File: src/rtl/dot_acc_pkg.sv
// Shared types and constants for the dot_acc accumulator and its result FIFO.
package dot_acc_pkg;

    localparam int unsigned PROD_W = 16;
    localparam int unsigned LEN_W  = 8;
    localparam logic [LEN_W-1:0] LEN_MAX = LEN_W'(255);

    typedef enum logic {
        IDLE,
        RUN
    } state_t;

    // Per-result bookkeeping; the ACC_W-wide sum travels alongside it.
    typedef struct packed {
        logic [LEN_W-1:0] len;
        logic             ovf;
    } res_meta_t;

endpackage

File: src/rtl/dot_acc_fifo.sv
// Small synchronous result FIFO holding {sum, len, ovf} records; head is read
// straight from the storage registers.
module dot_acc_fifo
    import dot_acc_pkg::*;
#(
    parameter int unsigned SUM_W = 24,
    parameter int unsigned DEPTH = 2,
    localparam int unsigned CNT_W = $clog2(DEPTH + 1)
) (
    input  logic             clk,
    input  logic             rst,
    input  logic             push,
    input  logic [SUM_W-1:0] push_sum,
    input  res_meta_t        push_meta,
    input  logic             pop,
    output logic [CNT_W-1:0] count,
    output logic [SUM_W-1:0] head_sum,
    output res_meta_t        head_meta
);

    localparam int unsigned PTR_W = $clog2(DEPTH);

    logic [SUM_W-1:0] r_sum  [DEPTH];
    res_meta_t        r_meta [DEPTH];
    logic [PTR_W-1:0] r_rd_ptr;
    logic [PTR_W-1:0] r_wr_ptr;
    logic [CNT_W-1:0] r_count;
    logic             w_pop;

    function automatic logic [PTR_W-1:0] ptr_inc(input logic [PTR_W-1:0] p);
        return (p == PTR_W'(DEPTH - 1)) ? '0 : p + PTR_W'(1);
    endfunction

    assign w_pop = pop && (r_count != '0);

    always_ff @(posedge clk) begin
        if (rst) begin
            for (int i = 0; i < DEPTH; i++) begin
                r_sum[i]  <= '0;
                r_meta[i] <= '0;
            end
            r_rd_ptr <= '0;
            r_wr_ptr <= '0;
            r_count  <= '0;
        end else begin
            if (push) begin
                r_sum[r_wr_ptr]  <= push_sum;
                r_meta[r_wr_ptr] <= push_meta;
                r_wr_ptr         <= ptr_inc(r_wr_ptr);
            end
            if (w_pop) begin
                r_rd_ptr <= ptr_inc(r_rd_ptr);
            end
            r_count <= r_count + CNT_W'(push) - CNT_W'(w_pop);
        end
    end

    assign count     = r_count;
    assign head_sum  = r_sum[r_rd_ptr];
    assign head_meta = r_meta[r_rd_ptr];

endmodule

File: src/rtl/dot_acc.sv
// Signed dot-product accumulator behind a 2-edge multiplier, with credit-based
// input flow control. Define DOT_ACC_SAT_EN to clamp on overflow instead of wrapping.
module dot_acc
    import dot_acc_pkg::*;
#(
    parameter int unsigned ACC_W = 24,
    parameter int unsigned DEPTH = 2
) (
    input  logic                     clk,
    input  logic                     rst,
    input  logic                     in_valid,
    input  logic                     in_last,
    output logic                     in_ready,
    input  logic signed [PROD_W-1:0] prod,
    output logic                     out_valid,
    input  logic                     out_ready,
    output logic signed [ACC_W-1:0]  out_sum,
    output logic [LEN_W-1:0]         out_len,
    output logic                     out_ovf
);

    localparam int unsigned CNT_W = $clog2(DEPTH + 1);
    localparam int unsigned CR_W  = CNT_W + 1;

    logic                    r_d1_valid, r_d1_last, r_d2_valid, r_d2_last;
    state_t                  r_state, w_state_nxt;
    logic signed [ACC_W-1:0] r_acc, w_acc_nxt;
    logic [LEN_W-1:0]        r_len, w_len_nxt, w_len_inc;
    logic                    r_ovf, w_ovf_nxt;

    logic                    w_accept;
    logic [CNT_W-1:0]        w_count;
    logic [CR_W-1:0]         w_lasts;
    logic signed [ACC_W-1:0] w_prod_ext, w_sum_raw, w_sum;
    logic                    w_add_ovf;
    logic                    w_push;
    logic [ACC_W-1:0]        w_push_sum;
    res_meta_t               w_push_meta;
    logic [ACC_W-1:0]        w_head_sum;
    res_meta_t               w_head_meta;

    // Lasts still in the delay line already own a FIFO slot.
    assign w_lasts  = CR_W'(r_d1_last) + CR_W'(r_d2_last);
    assign in_ready = (CR_W'(w_count) + w_lasts) < CR_W'(DEPTH);
    assign w_accept = in_valid && in_ready;

    always_ff @(posedge clk) begin
        if (rst) begin
            r_d1_valid <= 1'b0;
            r_d1_last  <= 1'b0;
            r_d2_valid <= 1'b0;
            r_d2_last  <= 1'b0;
        end else begin
            r_d1_valid <= w_accept;
            r_d1_last  <= w_accept && in_last;
            r_d2_valid <= r_d1_valid;
            r_d2_last  <= r_d1_last;
        end
    end

    assign w_prod_ext = ACC_W'(prod);
    assign w_sum_raw  = r_acc + w_prod_ext;
    assign w_add_ovf  = (r_acc[ACC_W-1] == w_prod_ext[ACC_W-1]) &&
                        (w_sum_raw[ACC_W-1] != r_acc[ACC_W-1]);
    assign w_len_inc  = (r_len == LEN_MAX) ? LEN_MAX : r_len + LEN_W'(1);

`ifdef DOT_ACC_SAT_EN
    localparam logic signed [ACC_W-1:0] ACC_MAX = {1'b0, {(ACC_W-1){1'b1}}};
    localparam logic signed [ACC_W-1:0] ACC_MIN = {1'b1, {(ACC_W-1){1'b0}}};
    assign w_sum = w_add_ovf ? (r_acc[ACC_W-1] ? ACC_MIN : ACC_MAX) : w_sum_raw;
`else
    assign w_sum = w_sum_raw;
`endif

    always_ff @(posedge clk) begin
        if (rst) begin
            r_state <= IDLE;
            r_acc   <= '0;
            r_len   <= '0;
            r_ovf   <= 1'b0;
        end else begin
            r_state <= w_state_nxt;
            r_acc   <= w_acc_nxt;
            r_len   <= w_len_nxt;
            r_ovf   <= w_ovf_nxt;
        end
    end

    always_comb begin
        w_state_nxt       = r_state;
        w_acc_nxt         = r_acc;
        w_len_nxt         = r_len;
        w_ovf_nxt         = r_ovf;
        w_push            = 1'b0;
        w_push_sum        = w_sum;
        w_push_meta.len   = w_len_inc;
        w_push_meta.ovf   = r_ovf | w_add_ovf;
        case (r_state)
            IDLE: begin
                if (r_d2_valid) begin
                    if (r_d2_last) begin
                        w_push          = 1'b1;
                        w_push_sum      = w_prod_ext;
                        w_push_meta.len = LEN_W'(1);
                        w_push_meta.ovf = 1'b0;
                    end else begin
                        w_acc_nxt   = w_prod_ext;
                        w_len_nxt   = LEN_W'(1);
                        w_ovf_nxt   = 1'b0;
                        w_state_nxt = RUN;
                    end
                end
            end
            RUN: begin
                if (r_d2_valid) begin
                    if (r_d2_last) begin
                        w_push      = 1'b1;
                        w_acc_nxt   = '0;
                        w_len_nxt   = '0;
                        w_ovf_nxt   = 1'b0;
                        w_state_nxt = IDLE;
                    end else begin
                        w_acc_nxt = w_sum;
                        w_len_nxt = w_len_inc;
                        w_ovf_nxt = r_ovf | w_add_ovf;
                    end
                end
            end
            default: w_state_nxt = IDLE;
        endcase
    end

    dot_acc_fifo #(
        .SUM_W (ACC_W),
        .DEPTH (DEPTH)
    ) u_fifo (
        .clk       (clk),
        .rst       (rst),
        .push      (w_push),
        .push_sum  (w_push_sum),
        .push_meta (w_push_meta),
        .pop       (out_valid && out_ready),
        .count     (w_count),
        .head_sum  (w_head_sum),
        .head_meta (w_head_meta)
    );

    assign out_valid = (w_count != '0);
    assign out_sum   = w_head_sum;
    assign out_len   = w_head_meta.len;
    assign out_ovf   = w_head_meta.ovf;

endmodule

File: config.mk
export PLATFORM = asap7
export DESIGN_NAME = dot_acc
export DESIGN_NICKNAME = d
export VERILOG_FILES = /design/src/rtl/dot_acc_pkg.sv /design/src/rtl/dot_acc_fifo.sv /design/src/rtl/dot_acc.sv
export SDC_FILE = /design/constraint.sdc
export NUM_CORES = 1
export LEC_CHECK = 0
export BUFFER_PORTS_ARGS = -buffer_cell BUFx2_ASAP7_75t_R
export CAP_MARGIN = 20
export CORE_ASPECT_RATIO = 0.6
export CORE_MARGIN = 0.5
export CORE_UTILIZATION = 60
export CORNER = BC
export DETAILED_ROUTE_END_ITERATION = 12
export PLACE_DENSITY = 0.93
export SYNTH_ARGS = -nofsm -noshare
export SYNTH_HDL_FRONTEND = slang
export SYNTH_SLANG_ARGS = --single-unit
File: constraint.sdc
# times in ps, capacitances in fF
create_clock -name clk -period 395 [get_ports clk]
set_input_delay 79 -clock clk [delete_from_list [all_inputs] [get_ports clk]]
set_output_delay 79 -clock clk [all_outputs]
set_load 10 [all_outputs]
File: asap7_excerpts/config.mk
# Excerpt of asap7/config.mk
# A value set with ?= is a default, which the design's own settings replace.
export DONT_USE_CELLS          = *x1p*_ASAP7* *xp*_ASAP7*
export DONT_USE_CELLS          += SDF* ICG*
export IO_PLACER_H             ?= M4
export IO_PLACER_V             ?= M5
export PLACE_DENSITY ?= 0.60
export MIN_ROUTING_LAYER       ?= M2
export MIN_CLK_ROUTING_LAYER   ?= M4
export MAX_ROUTING_LAYER       ?= M7
File: asap7_excerpts/tech.lef
# Excerpt of asap7/lef/asap7_tech_1x_201209.lef
LAYER M2
  TYPE ROUTING ;
  DIRECTION HORIZONTAL ;
  WIDTH 0.018 ;
  PITCH 0.045 0.036 ;
END M2
LAYER M3
  TYPE ROUTING ;
  DIRECTION VERTICAL ;
  PITCH 0.036 ;
  WIDTH 0.018 ;
END M3
LAYER M4
  TYPE ROUTING ;
  DIRECTION HORIZONTAL ;
  PITCH 0.048 ;
  WIDTH 0.024 ;
END M4
LAYER M5
  TYPE ROUTING ;
  DIRECTION VERTICAL ;
  PITCH 0.048 ;
  WIDTH 0.024 ;
END M5
LAYER M6
  TYPE ROUTING ;
  DIRECTION HORIZONTAL ;
  PITCH 0.064 ;
  WIDTH 0.032 ;
END M6
LAYER M7
  TYPE ROUTING ;
  DIRECTION VERTICAL ;
  PITCH 0.064 ;
  WIDTH 0.032 ;
  TYPE ROUTING ;
  DIRECTION VERTICAL ;
END M7
# Excerpt of asap7/lef/asap7sc7p5t_28_R_1x_220121a.lef
SITE asap7sc7p5t
  CLASS CORE ;
  SIZE 0.054 BY 0.270 ;
END asap7sc7p5t
File: asap7_excerpts/setRC.tcl
# Excerpt of asap7/setRC.tcl
# Resistance in kohm and capacitance in fF, per um of wire. Final timing uses extracted values instead.
set_layer_rc -layer M2 -resistance 4.62311E-02 -capacitance 1.84542E-01
set_layer_rc -layer M3 -resistance 3.63251E-02 -capacitance 1.53955E-01
set_layer_rc -layer M4 -resistance 2.03083E-02 -capacitance 1.89434E-01
set_layer_rc -layer M5 -resistance 1.93005E-02 -capacitance 1.71593E-01
set_layer_rc -layer M6 -resistance 1.18619E-02 -capacitance 1.76146E-01
set_layer_rc -layer M7 -resistance 1.25311E-02 -capacitance 1.47030E-01
set_wire_rc -signal -resistance 3.23151E-02 -capacitance 1.73323E-01
set_wire_rc -clock -resistance 5.13971E-02 -capacitance 1.44549E-01
File: asap7_excerpts/cells.lib
/* An excerpt, not the whole library; the values are those that the flow read. Cells: for some kinds
   of gate, the type with the most instances after synthesis. Some cells of the worst setup path
   after layout are included. Some of that path's arcs have their delay table, in full. Further
   tables are examples, with their first few index points only. All files have the units and
   conditions of the first. Other cells, attributes and tables are omitted. */
/* asap7/lib/NLDM/asap7sc7p5t_INVBUF_RVT_FF_nldm_220122.lib.gz */
library (asap7sc7p5t_INVBUF_RVT_FF_nldm_211120) {
  delay_model : table_lookup;
  capacitive_load_unit (1,ff);
  leakage_power_unit : "1pW";
  time_unit : "1ps";
  voltage_unit : "1V";
  nom_temperature : 0;
  nom_voltage : 0.77;
  operating_conditions (PVT_0P77V_0C) {
    process : 1;
    temperature : 0;
    voltage : 0.77;
  }
  cell (INVx1_ASAP7_75t_R) {
    area : 0.04374;
    leakage_power () {
      value : 32.6162;
    }
    pin (Y) {
      direction : output;
      function : "!A";
    }
    pin (A) {
      direction : input;
      capacitance : 0.683716;
      rise_capacitance : 0.683678;
      fall_capacitance : 0.683716;
    }
  }
}
/* asap7/lib/NLDM/asap7sc7p5t_OA_RVT_FF_nldm_211120.lib.gz */
library (asap7sc7p5t_OA_RVT_FF_nldm_211120) {
  cell (OA21x2_ASAP7_75t_R) {
    area : 0.10206;
    leakage_power () {
      value : 118.393;
    }
    pin (Y) {
      direction : output;
      function : "(A1 * B) + (A2 * B)";
    }
    pin (A1) {
      direction : input;
      capacitance : 0.618357;
      rise_capacitance : 0.61012;
      fall_capacitance : 0.618357;
    }
    pin (A2) {
      direction : input;
      capacitance : 0.64849;
      rise_capacitance : 0.64849;
      fall_capacitance : 0.648421;
    }
    pin (B) {
      direction : input;
      capacitance : 0.636321;
      rise_capacitance : 0.636321;
      fall_capacitance : 0.629252;
    }
  }
}
/* asap7/lib/NLDM/asap7sc7p5t_SIMPLE_RVT_FF_nldm_211120.lib.gz */
library (asap7sc7p5t_SIMPLE_RVT_FF_nldm_250407) {
  lu_table_template (delay_template_7x7) {
    variable_1 : input_net_transition;
    variable_2 : total_output_net_capacitance;
  }
  cell (AND2x2_ASAP7_75t_R) {
    area : 0.08748;
    cell_leakage_power : 91.3895;
    leakage_power () {
      value : 91.3895;
    }
    pin (Y) {
      direction : output;
      function : "(A * B)";
    }
    pin (A) {
      direction : input;
      capacitance : 0.565527;
      rise_capacitance : 0.565527;
      fall_capacitance : 0.554236;
    }
    pin (B) {
      direction : input;
      capacitance : 0.577011;
      rise_capacitance : 0.576139;
      fall_capacitance : 0.577011;
    }
  }
  cell (NAND2x1_ASAP7_75t_R) {
    area : 0.08748;
    cell_leakage_power : 73.0228;
    leakage_power () {
      value : 73.0228;
    }
    pin (Y) {
      direction : output;
      function : "(!A) + (!B)";
      timing () {
        related_pin : "B";
        timing_sense : negative_unate;
        timing_type : combinational;
        cell_rise (delay_template_7x7) {
          index_1 ("5, 10, 20, 40, 80, 160, 320");
          index_2 ("0.72, 1.44, 2.88, 5.76, 11.52, 23.04, 46.08");
          values ( \
            "6.22961, 8.31209, 12.2772, 19.9626, 35.14, 65.3641, 125.764", \
            "7.80387, 9.91639, 13.8902, 21.6295, 36.8554, 67.1283, 127.512", \
            "10.0462, 12.84, 17.2648, 25.0184, 40.2995, 70.6058, 131.058", \
            "13.3297, 16.99, 22.7989, 31.8865, 47.2529, 77.6117, 138.115", \
            "18.2496, 23.0692, 30.6842, 42.7136, 61.0688, 91.7357, 152.261", \
            "25.8527, 32.0535, 42.1948, 58.0262, 82.2779, 119.461, 180.477", \
            "38.1517, 46.3585, 59.5284, 80.5217, 112.785, 161.697, 236.168" \
          );
        }
      }
    }
    pin (A) {
      direction : input;
      capacitance : 1.07898;
      rise_capacitance : 1.07898;
      fall_capacitance : 1.04531;
    }
    pin (B) {
      direction : input;
      capacitance : 1.08055;
      rise_capacitance : 1.07894;
      fall_capacitance : 1.08055;
    }
  }
}
/* asap7/lib/NLDM/asap7sc7p5t_SEQ_RVT_FF_nldm_220123.lib */
library (asap7sc7p5t_SEQ_RVT_FF_nldm_220123) {
  lu_table_template (delay_template_7x7) {
    variable_1 : input_net_transition;
    variable_2 : total_output_net_capacitance;
  }
  power_lut_template (passive_power_template_7x1) {
    variable_1 : input_transition_time;
  }
  cell (DFFHQNx1_ASAP7_75t_R) {
    area : 0.2916;
    leakage_power () {
      value : 150.698;
    }
    pin (QN) {
      direction : output;
      function : "IQN";
    }
    pin (CLK) {
      direction : input;
      capacitance : 0.52201;
      rise_capacitance : 0.517449;
      fall_capacitance : 0.52201;
      internal_power () {
        when : "(!D * !QN)";
        fall_power (passive_power_template_7x1) {
          index_1 ("5, 10, 20");
          values ( \
            "0.729938, 0.724046, 0.718802" \
          );
        }
      }
    }
    pin (D) {
      direction : input;
      capacitance : 0.62135;
      rise_capacitance : 0.62135;
      fall_capacitance : 0.619256;
    }
    ff (IQN,IQNN) {
      clocked_on : "CLK";
      next_state : "!D";
    }
  }
  cell (DFFHQNx2_ASAP7_75t_R) {
    area : 0.30618;
    pin (QN) {
      direction : output;
      function : "IQN";
      timing () {
        related_pin : "CLK";
        timing_sense : non_unate;
        timing_type : rising_edge;
        cell_fall (delay_template_7x7) {
          index_1 ("5, 10, 20, 40, 80, 160, 320");
          index_2 ("1.44, 2.88, 5.76, 11.52, 23.04, 46.08, 92.16");
          values ( \
            "39.9083, 43.9944, 50.5164, 60.307, 76.102, 104.324, 158.391", \
            "41.4538, 45.5373, 52.0612, 61.8517, 77.669, 105.848, 159.919", \
            "44.188, 48.2708, 54.794, 64.5851, 80.403, 108.583, 162.654", \
            "48.1432, 52.2227, 58.7419, 68.5314, 84.3531, 112.534, 166.609", \
            "53.3144, 57.3981, 63.9267, 73.7042, 89.5405, 117.754, 171.809", \
            "59.9845, 64.0592, 70.5744, 80.354, 96.1821, 124.364, 178.501", \
            "68.22, 72.2877, 78.7983, 88.5969, 104.403, 132.608, 186.727" \
          );
        }
      }
    }
    pin (CLK) {
      direction : input;
      capacitance : 0.521959;
      rise_capacitance : 0.517415;
      fall_capacitance : 0.521959;
    }
    pin (D) {
      direction : input;
      capacitance : 0.621553;
      rise_capacitance : 0.621553;
      fall_capacitance : 0.619432;
    }
    ff (IQN,IQNN) {
      clocked_on : "CLK";
      next_state : "!D";
    }
  }
}
== After elaboration in Yosys (flattened, before gate mapping) ==
Memories as Yosys holds them, arrays and structs flattened. A register that Yosys moved wholly into a read port is not among the register bits.
Index checks and enable logic that the tools add are counted.
Widths: inputs -> output; s select.

* Output and inout bits: 35
* Memory bits (writable): 66
* Memories kept: 2
* Register bits after elaboration: 42
* Logic and storage cells: 84

* Magnitude comparators: 1
* Mux-type cells: 45
* Eq/ne operators: 6
* Reduce and logical (&&, ||, !) cells: 9
* Add/subtract/negate cells: 8
* Bitwise logic cells: 2

{| class="wikitable"
|+ Memories
! memory !! depth !! width !! read ports !! clocked after Yosys merged registers in !! wr ports !! RTL line !! text
|-
| u_fifo.r_sum || 2 || 24 || 1 || 1 || 2 || dot_acc_fifo.sv:23 || <nowiki>logic [SUM_W-1:0] r_sum [DEPTH];</nowiki>
|-
| u_fifo.r_meta || 2 || 9 || 1 || 1 || 2 || dot_acc_fifo.sv:24 || <nowiki>res_meta_t r_meta [DEPTH];</nowiki>
|}

{| class="wikitable"
|+ Operators with widths
! cell !! number
|-
| $mux 24 || 8
|-
| $pmux 24 s2 || 1
|-
| $mux 8 || 5
|-
| $mux 9 || 4
|-
| $add 24x16->24 || 1
|-
| $mux 1 || 24
|-
| $reduce_or 24->1 || 1
|-
| $pmux 8 s2 || 1
|-
| $reduce_or 9->1 || 1
|-
| $add 8x1->8 const B || 1
|-
| $eq 8x8->1 const B || 1
|-
| $ne 2x2->1 const B || 3
|-
| $logic_and 1x1->1 || 5
|-
| $pmux 1 s2 || 2
|-
| $add 2x2->3 || 1
|-
| $lt 3x2->1 const B || 1
|-
| $reduce_and 3->1 || 1
|-
| $add 1x1->1 const B || 2
|-
| $add 1x1->2 || 1
|-
| $add 2x1->2 || 1
|-
| $reduce_bool 2->1 || 1
|-
| $sub 2x1->2 || 1
|-
| $eq 1x1->1 || 1
|-
| $ne 1x1->1 || 1
|-
| other kinds (2) || 2
|}

== Logic depth before layout (Yosys ltp) ==
* Depth after elaboration: 8
* Gate-level depth with buffers: 12
* Gate-level depth less buffers: 12

== Cells and area by module ==
A second synthesis with hierarchy kept.

* Cell total of the unflattened synthesis: 870
* Area, all modules: 105.749 µm²

{| class="wikitable"
|+ By module, submodules not included
! module !! area each (µm²) !! cells an instance !! instances !! sequential area each (µm²)
|-
| dot_acc || 59.341 || 515 || 1 || 11.081
|-
| dot_acc_fifo || 46.408 || 355 || 1 || 20.704
|}

== Least setup slack after synthesis ==
OpenSTA, ideal clock, no wires.

* Path kind: input port to flip-flop
* Start: input prod[0]
* End: register r_acc[20]
* Data required time: 385.8 ps
* Setup time: 9.2 ps
* Arrival time: 310.2 ps
* Buffers on the path: 0
* Path slack: 75.6 ps
* Cell stages on the path: 11
* Path through: AND2x2 -> FAx1 -> INVx1 -> MAJx2 -> MAJx2 -> AO21x1 -> AO221x1 -> AND2x2 -> AO221x1 -> XNOR2x1 -> AO32x1

* Word-level cells in the longest chain between the ends: 4

{| class="wikitable"
|+ Ends and longest elaborated chain
! element !! RTL line !! text
|-
| start, declared || dot_acc.sv:14 || <nowiki>input logic signed [PROD_W-1:0] prod,</nowiki>
|-
| $add 24x16->24 || dot_acc.sv:62 || <nowiki>assign w_sum_raw = r_acc + w_prod_ext;</nowiki>
|-
| $mux 24 || dot_acc.sv:116 || <nowiki>if (r_d2_last) begin</nowiki>
|-
| $mux 24 || dot_acc.sv:115 || <nowiki>if (r_d2_valid) begin</nowiki>
|-
| $pmux 24 s2 || dot_acc.sv:98 || <nowiki>case (r_state)</nowiki>
|-
| end signal, assigned || dot_acc.sv:83 || <nowiki>r_acc <= w_acc_nxt;</nowiki>
|-
| end, declared || dot_acc.sv:27 || <nowiki>logic signed [ACC_W-1:0] r_acc, w_acc_nxt;</nowiki>
|}

Every way passes these cells. The select of a mux whose other input is x is not followed.
A chain may end at the register's enable or synchronous reset.

== Use of the excerpt's cells after synthesis ==
{| class="wikitable"
|+ Instances and area
! library cell !! number !! area of all instances (µm²)
|-
| DFFHQNx1 || 109 || 31.784
|-
| INVx1 || 102 || 4.461
|-
| OA21x2 || 70 || 7.144
|-
| NAND2x1 || 61 || 5.336
|-
| AND2x2 || 44 || 3.849
|-
| other types (33) || 395 || 45.650
|-
| all cells || 781 || 98.225
|}

== Worst setup path after layout, arc by arc ==
Loads are pin plus wire capacitance. Wire resistance can move a delay away from a plain table lookup.

* Path kind: flip-flop to output port
* Launch clock arrival: 51.2 ps

{| class="wikitable"
|+ Arc by arc
! library cell !! arc !! transitions !! wire delay to the input (ps) !! input slew (ps) !! output load (fF) !! cell delay (ps)
|-
| DFFHQNx2 || CLK -> QN || rise -> fall || 0.0 || 26.3 || 20.09 || 71.9
|-
| BUFx3 || A -> Y || fall -> fall || 6.9 || 75.9 || 26.57 || 44.7
|-
| NAND2x1 || B -> Y || fall -> rise || 8.6 || 59.1 || 0.90 || 16.7
|-
| OA21x2 || B -> Y || rise -> rise || 0.1 || 18.3 || 0.77 || 17.4
|-
| BUFx2 || A -> Y || rise -> rise || 0.1 || 8.2 || 10.13 || 25.7
|}

* Arrival time: 244.2 ps
* Data required time: 316.0 ps
* Path slack: 71.8 ps

==> qor.txt <==
area grow syn2layout: 5.77%
vias in the first global route: 6218
CTS Buf Count: 9
port bufs: 55
DIE AREA: 191 um2
post-layout util: 64.9%
share of layout cells above drive strength 1: 35.0%
skew final: 5.14 ps
Syn Inst Count: 781
Max Cap Violations: 0
Synthesis Warnings: 1
CTS tree: built
starting DRC count in detailed routing: 278
synth top area cells: DFFHQNx1 32%, OA21x2 7.3%, XNOR2x2 5.9%
final max-slew violation count: 0
Num Clock Sinks: 109
sequential share of power: 49.3%
pwr/cell area: 8490 nW/um2
R2R depth: 12
vias after detailed routing: 7357
Starting Density: 61.4%
fmax: 3.09 GHz
Max Fanout on Critical Path: 28
largest net degree at the start of global routing: 30
ant diodes: 0
drt drc: 0
Mapped Area: 98.2 um2
Critical Path Sink Type: output pin
count of cell types in the netlist: 38
First-pass DRT Iterations: 4
Hold EP: r_d2_valid
outcome: finished clean
Post-CTS Resized: 0
Int Pwr: 593 uW
Hold Path Depth: 1
Final setup viols: 0
Hold Crit Class: reg -> reg
Tot Pwr: 882 uW
post-route ant nets: 0
Sw Ratio: 32.7%
Post-CTS Hold Buffers: 0
Clock power frac: 28.2%
Clock Latency Late Sink: 54 ps
Synth async-reset ratio: 0%
clock slew at reported path FFs: 27 ps
cell taking the most area after synthesis: DFFHQNx1
placed cell area: 102 um2
RSZ-0062 raised after global routing: false
fin nets: 832
I/O pins: 56
RR Endpoint: r_acc[20]
Max clock buf depth: 2
Post-Route Setup TNS: 0 ps
NetSw: 289 uW
HPWL after DPL: 1520 um
fin crit period: 323 ps
drt wl/cell: 2.29 um
GRT Util Overall: 12.8%
final wirelength: 2030 um
CTS Root Cell: BUFx4
Leak: 69.6 nW
Crit Path Class: reg -> out
Die Height: 10.9 um
final hold viol count: 0
Synth Register Bits: 109
Post-CTS Setup Inserts: 0
Tcrit/Tclk final: 81.8%
hold path start: r_d1_valid
first-pass GRT wire length: 3140 um
Main synth FF type: DFFHQNx1
startpoint types: register
worst r2r src: r_acc[0]
total number of H-tree levels: 3
Chip Width: 17.5 um
Avg Cell Area, Syn: 0.126 um2
top-count cell post-synth: DFFHQNx1
dpl ws: 42.0 ps
Critical Path RT: 316 ps
Synth top cells by count: 109 x DFFHQNx1, 102 x INVx1, 70 x OA21x2
# rows: 36
Max VDD drop: 4.54 mV
Critical Path AT: 244 ps
syn_nets: 803
FF-to-FF setup slack: 77 ps
gpl congestion: 0.606
Slew headroom: 54.2%
register area share after synthesis: 32.4%
Design Area, Final: 104 um2
area fraction of the dominant cell type after synthesis: 32.4%
vias per cell: 8.29
worst setup margin: 71.8 ps
measured slew at the worst slew-check pin: 147 ps
combinational share of power: 22.5%
total grt overflow: 0
core area: 160 um2
sequential cells by signal (all words and copies together), names as in the netlist, 2 cells and up, named ones only:
name	flops
r_acc	24
u_fifo.r_meta	18
r_len	8
u_fifo.r_sum	48
u_fifo.count	2
cell families after synthesis:
group | Yosys count | synth area share, %
adders and majority gates | 8 | 1.14
xor gates and xnor gates | 53 | 8.77
AOI/OAI and AO/OA | 250 | 30.2
and+or+nand+nor | 215 | 19.7
DFF | 109 | 32.4
buffers and inverters | 146 | 7.90
metal layers:
layer  wire (um)  GRT usage [%]
M7             0              0
M6             0              0
M5            18           1.32
M4           408           4.93
M3           850           21.4
M2           749           35.4
layout make-up:
type | instances | area, um2
clock buffer | 9 | 0.919
multi-input combinational | 526 | 58.7
clock inverter | 7 | 1.34
tap | 72 | 2.10
sequential | 109 | 31.8
inverter | 103 | 4.52
fill | 772 | 56.2
timing repair buffer | 61 | 4.53
through the flow:
step | std cells | hold slack, ps
floorplan | 781 | 32.8
global placement | 871 | 33.0
detailed placement | 871 | 33.7
CTS | 887 | 34.6
global route | 887 | 35.2
finish | 887 | 34.1
power groups by stage:
stage	Combinational (mW)	Sequential [mW]	Clock, mW
floorplan	0.176	0.445	0
global placement	0.194	0.451	0
detailed placement	0.196	0.451	0
CTS	0.197	0.434	0.249
global route	0.205	0.436	0.260
finish	0.198	0.435	0.249
critical path, cell delays in order, from the launching register on:
cell and delay, ps:
DFFHQNx2 72, BUFx3 45, NAND2x1 17, OA21x2 17, BUFx2 26
placed cells by master, fill, tap and decap left out, types with 13 or more instances in the layout:
cell        n
INVx1     102
BUFx2      55
NOR2x1     23
NAND2x1    61
AO21x1     43
OAI21x1    13
AND2x2     44
OAI22x1    32
AO221x1    24
OR3x1      28
XNOR2x2    36
DFFHQNx1  108
AO22x1     21
AND3x1     32
OA211x2    17
OA21x2     70
worst max path at each step:
| stage | startpoint | to | slack [ps] | depth (start not counted) |
|---|---|---|---|---|
| detailed placement | prod[0] | r_acc[20] | 42 | 12 |
| CTS | register | out_sum[9] | 75 | 4 |
| floorplan | prod[0] | r_acc[20] | 76 | 11 |
| finish | register | out_sum[9] | 72 | 4 |
| global route | register | out_sum[9] | 67 | 4 |
| global placement | prod[0] | r_acc[20] | 47 | 12 |
Power figures use the tool's default switching activity.
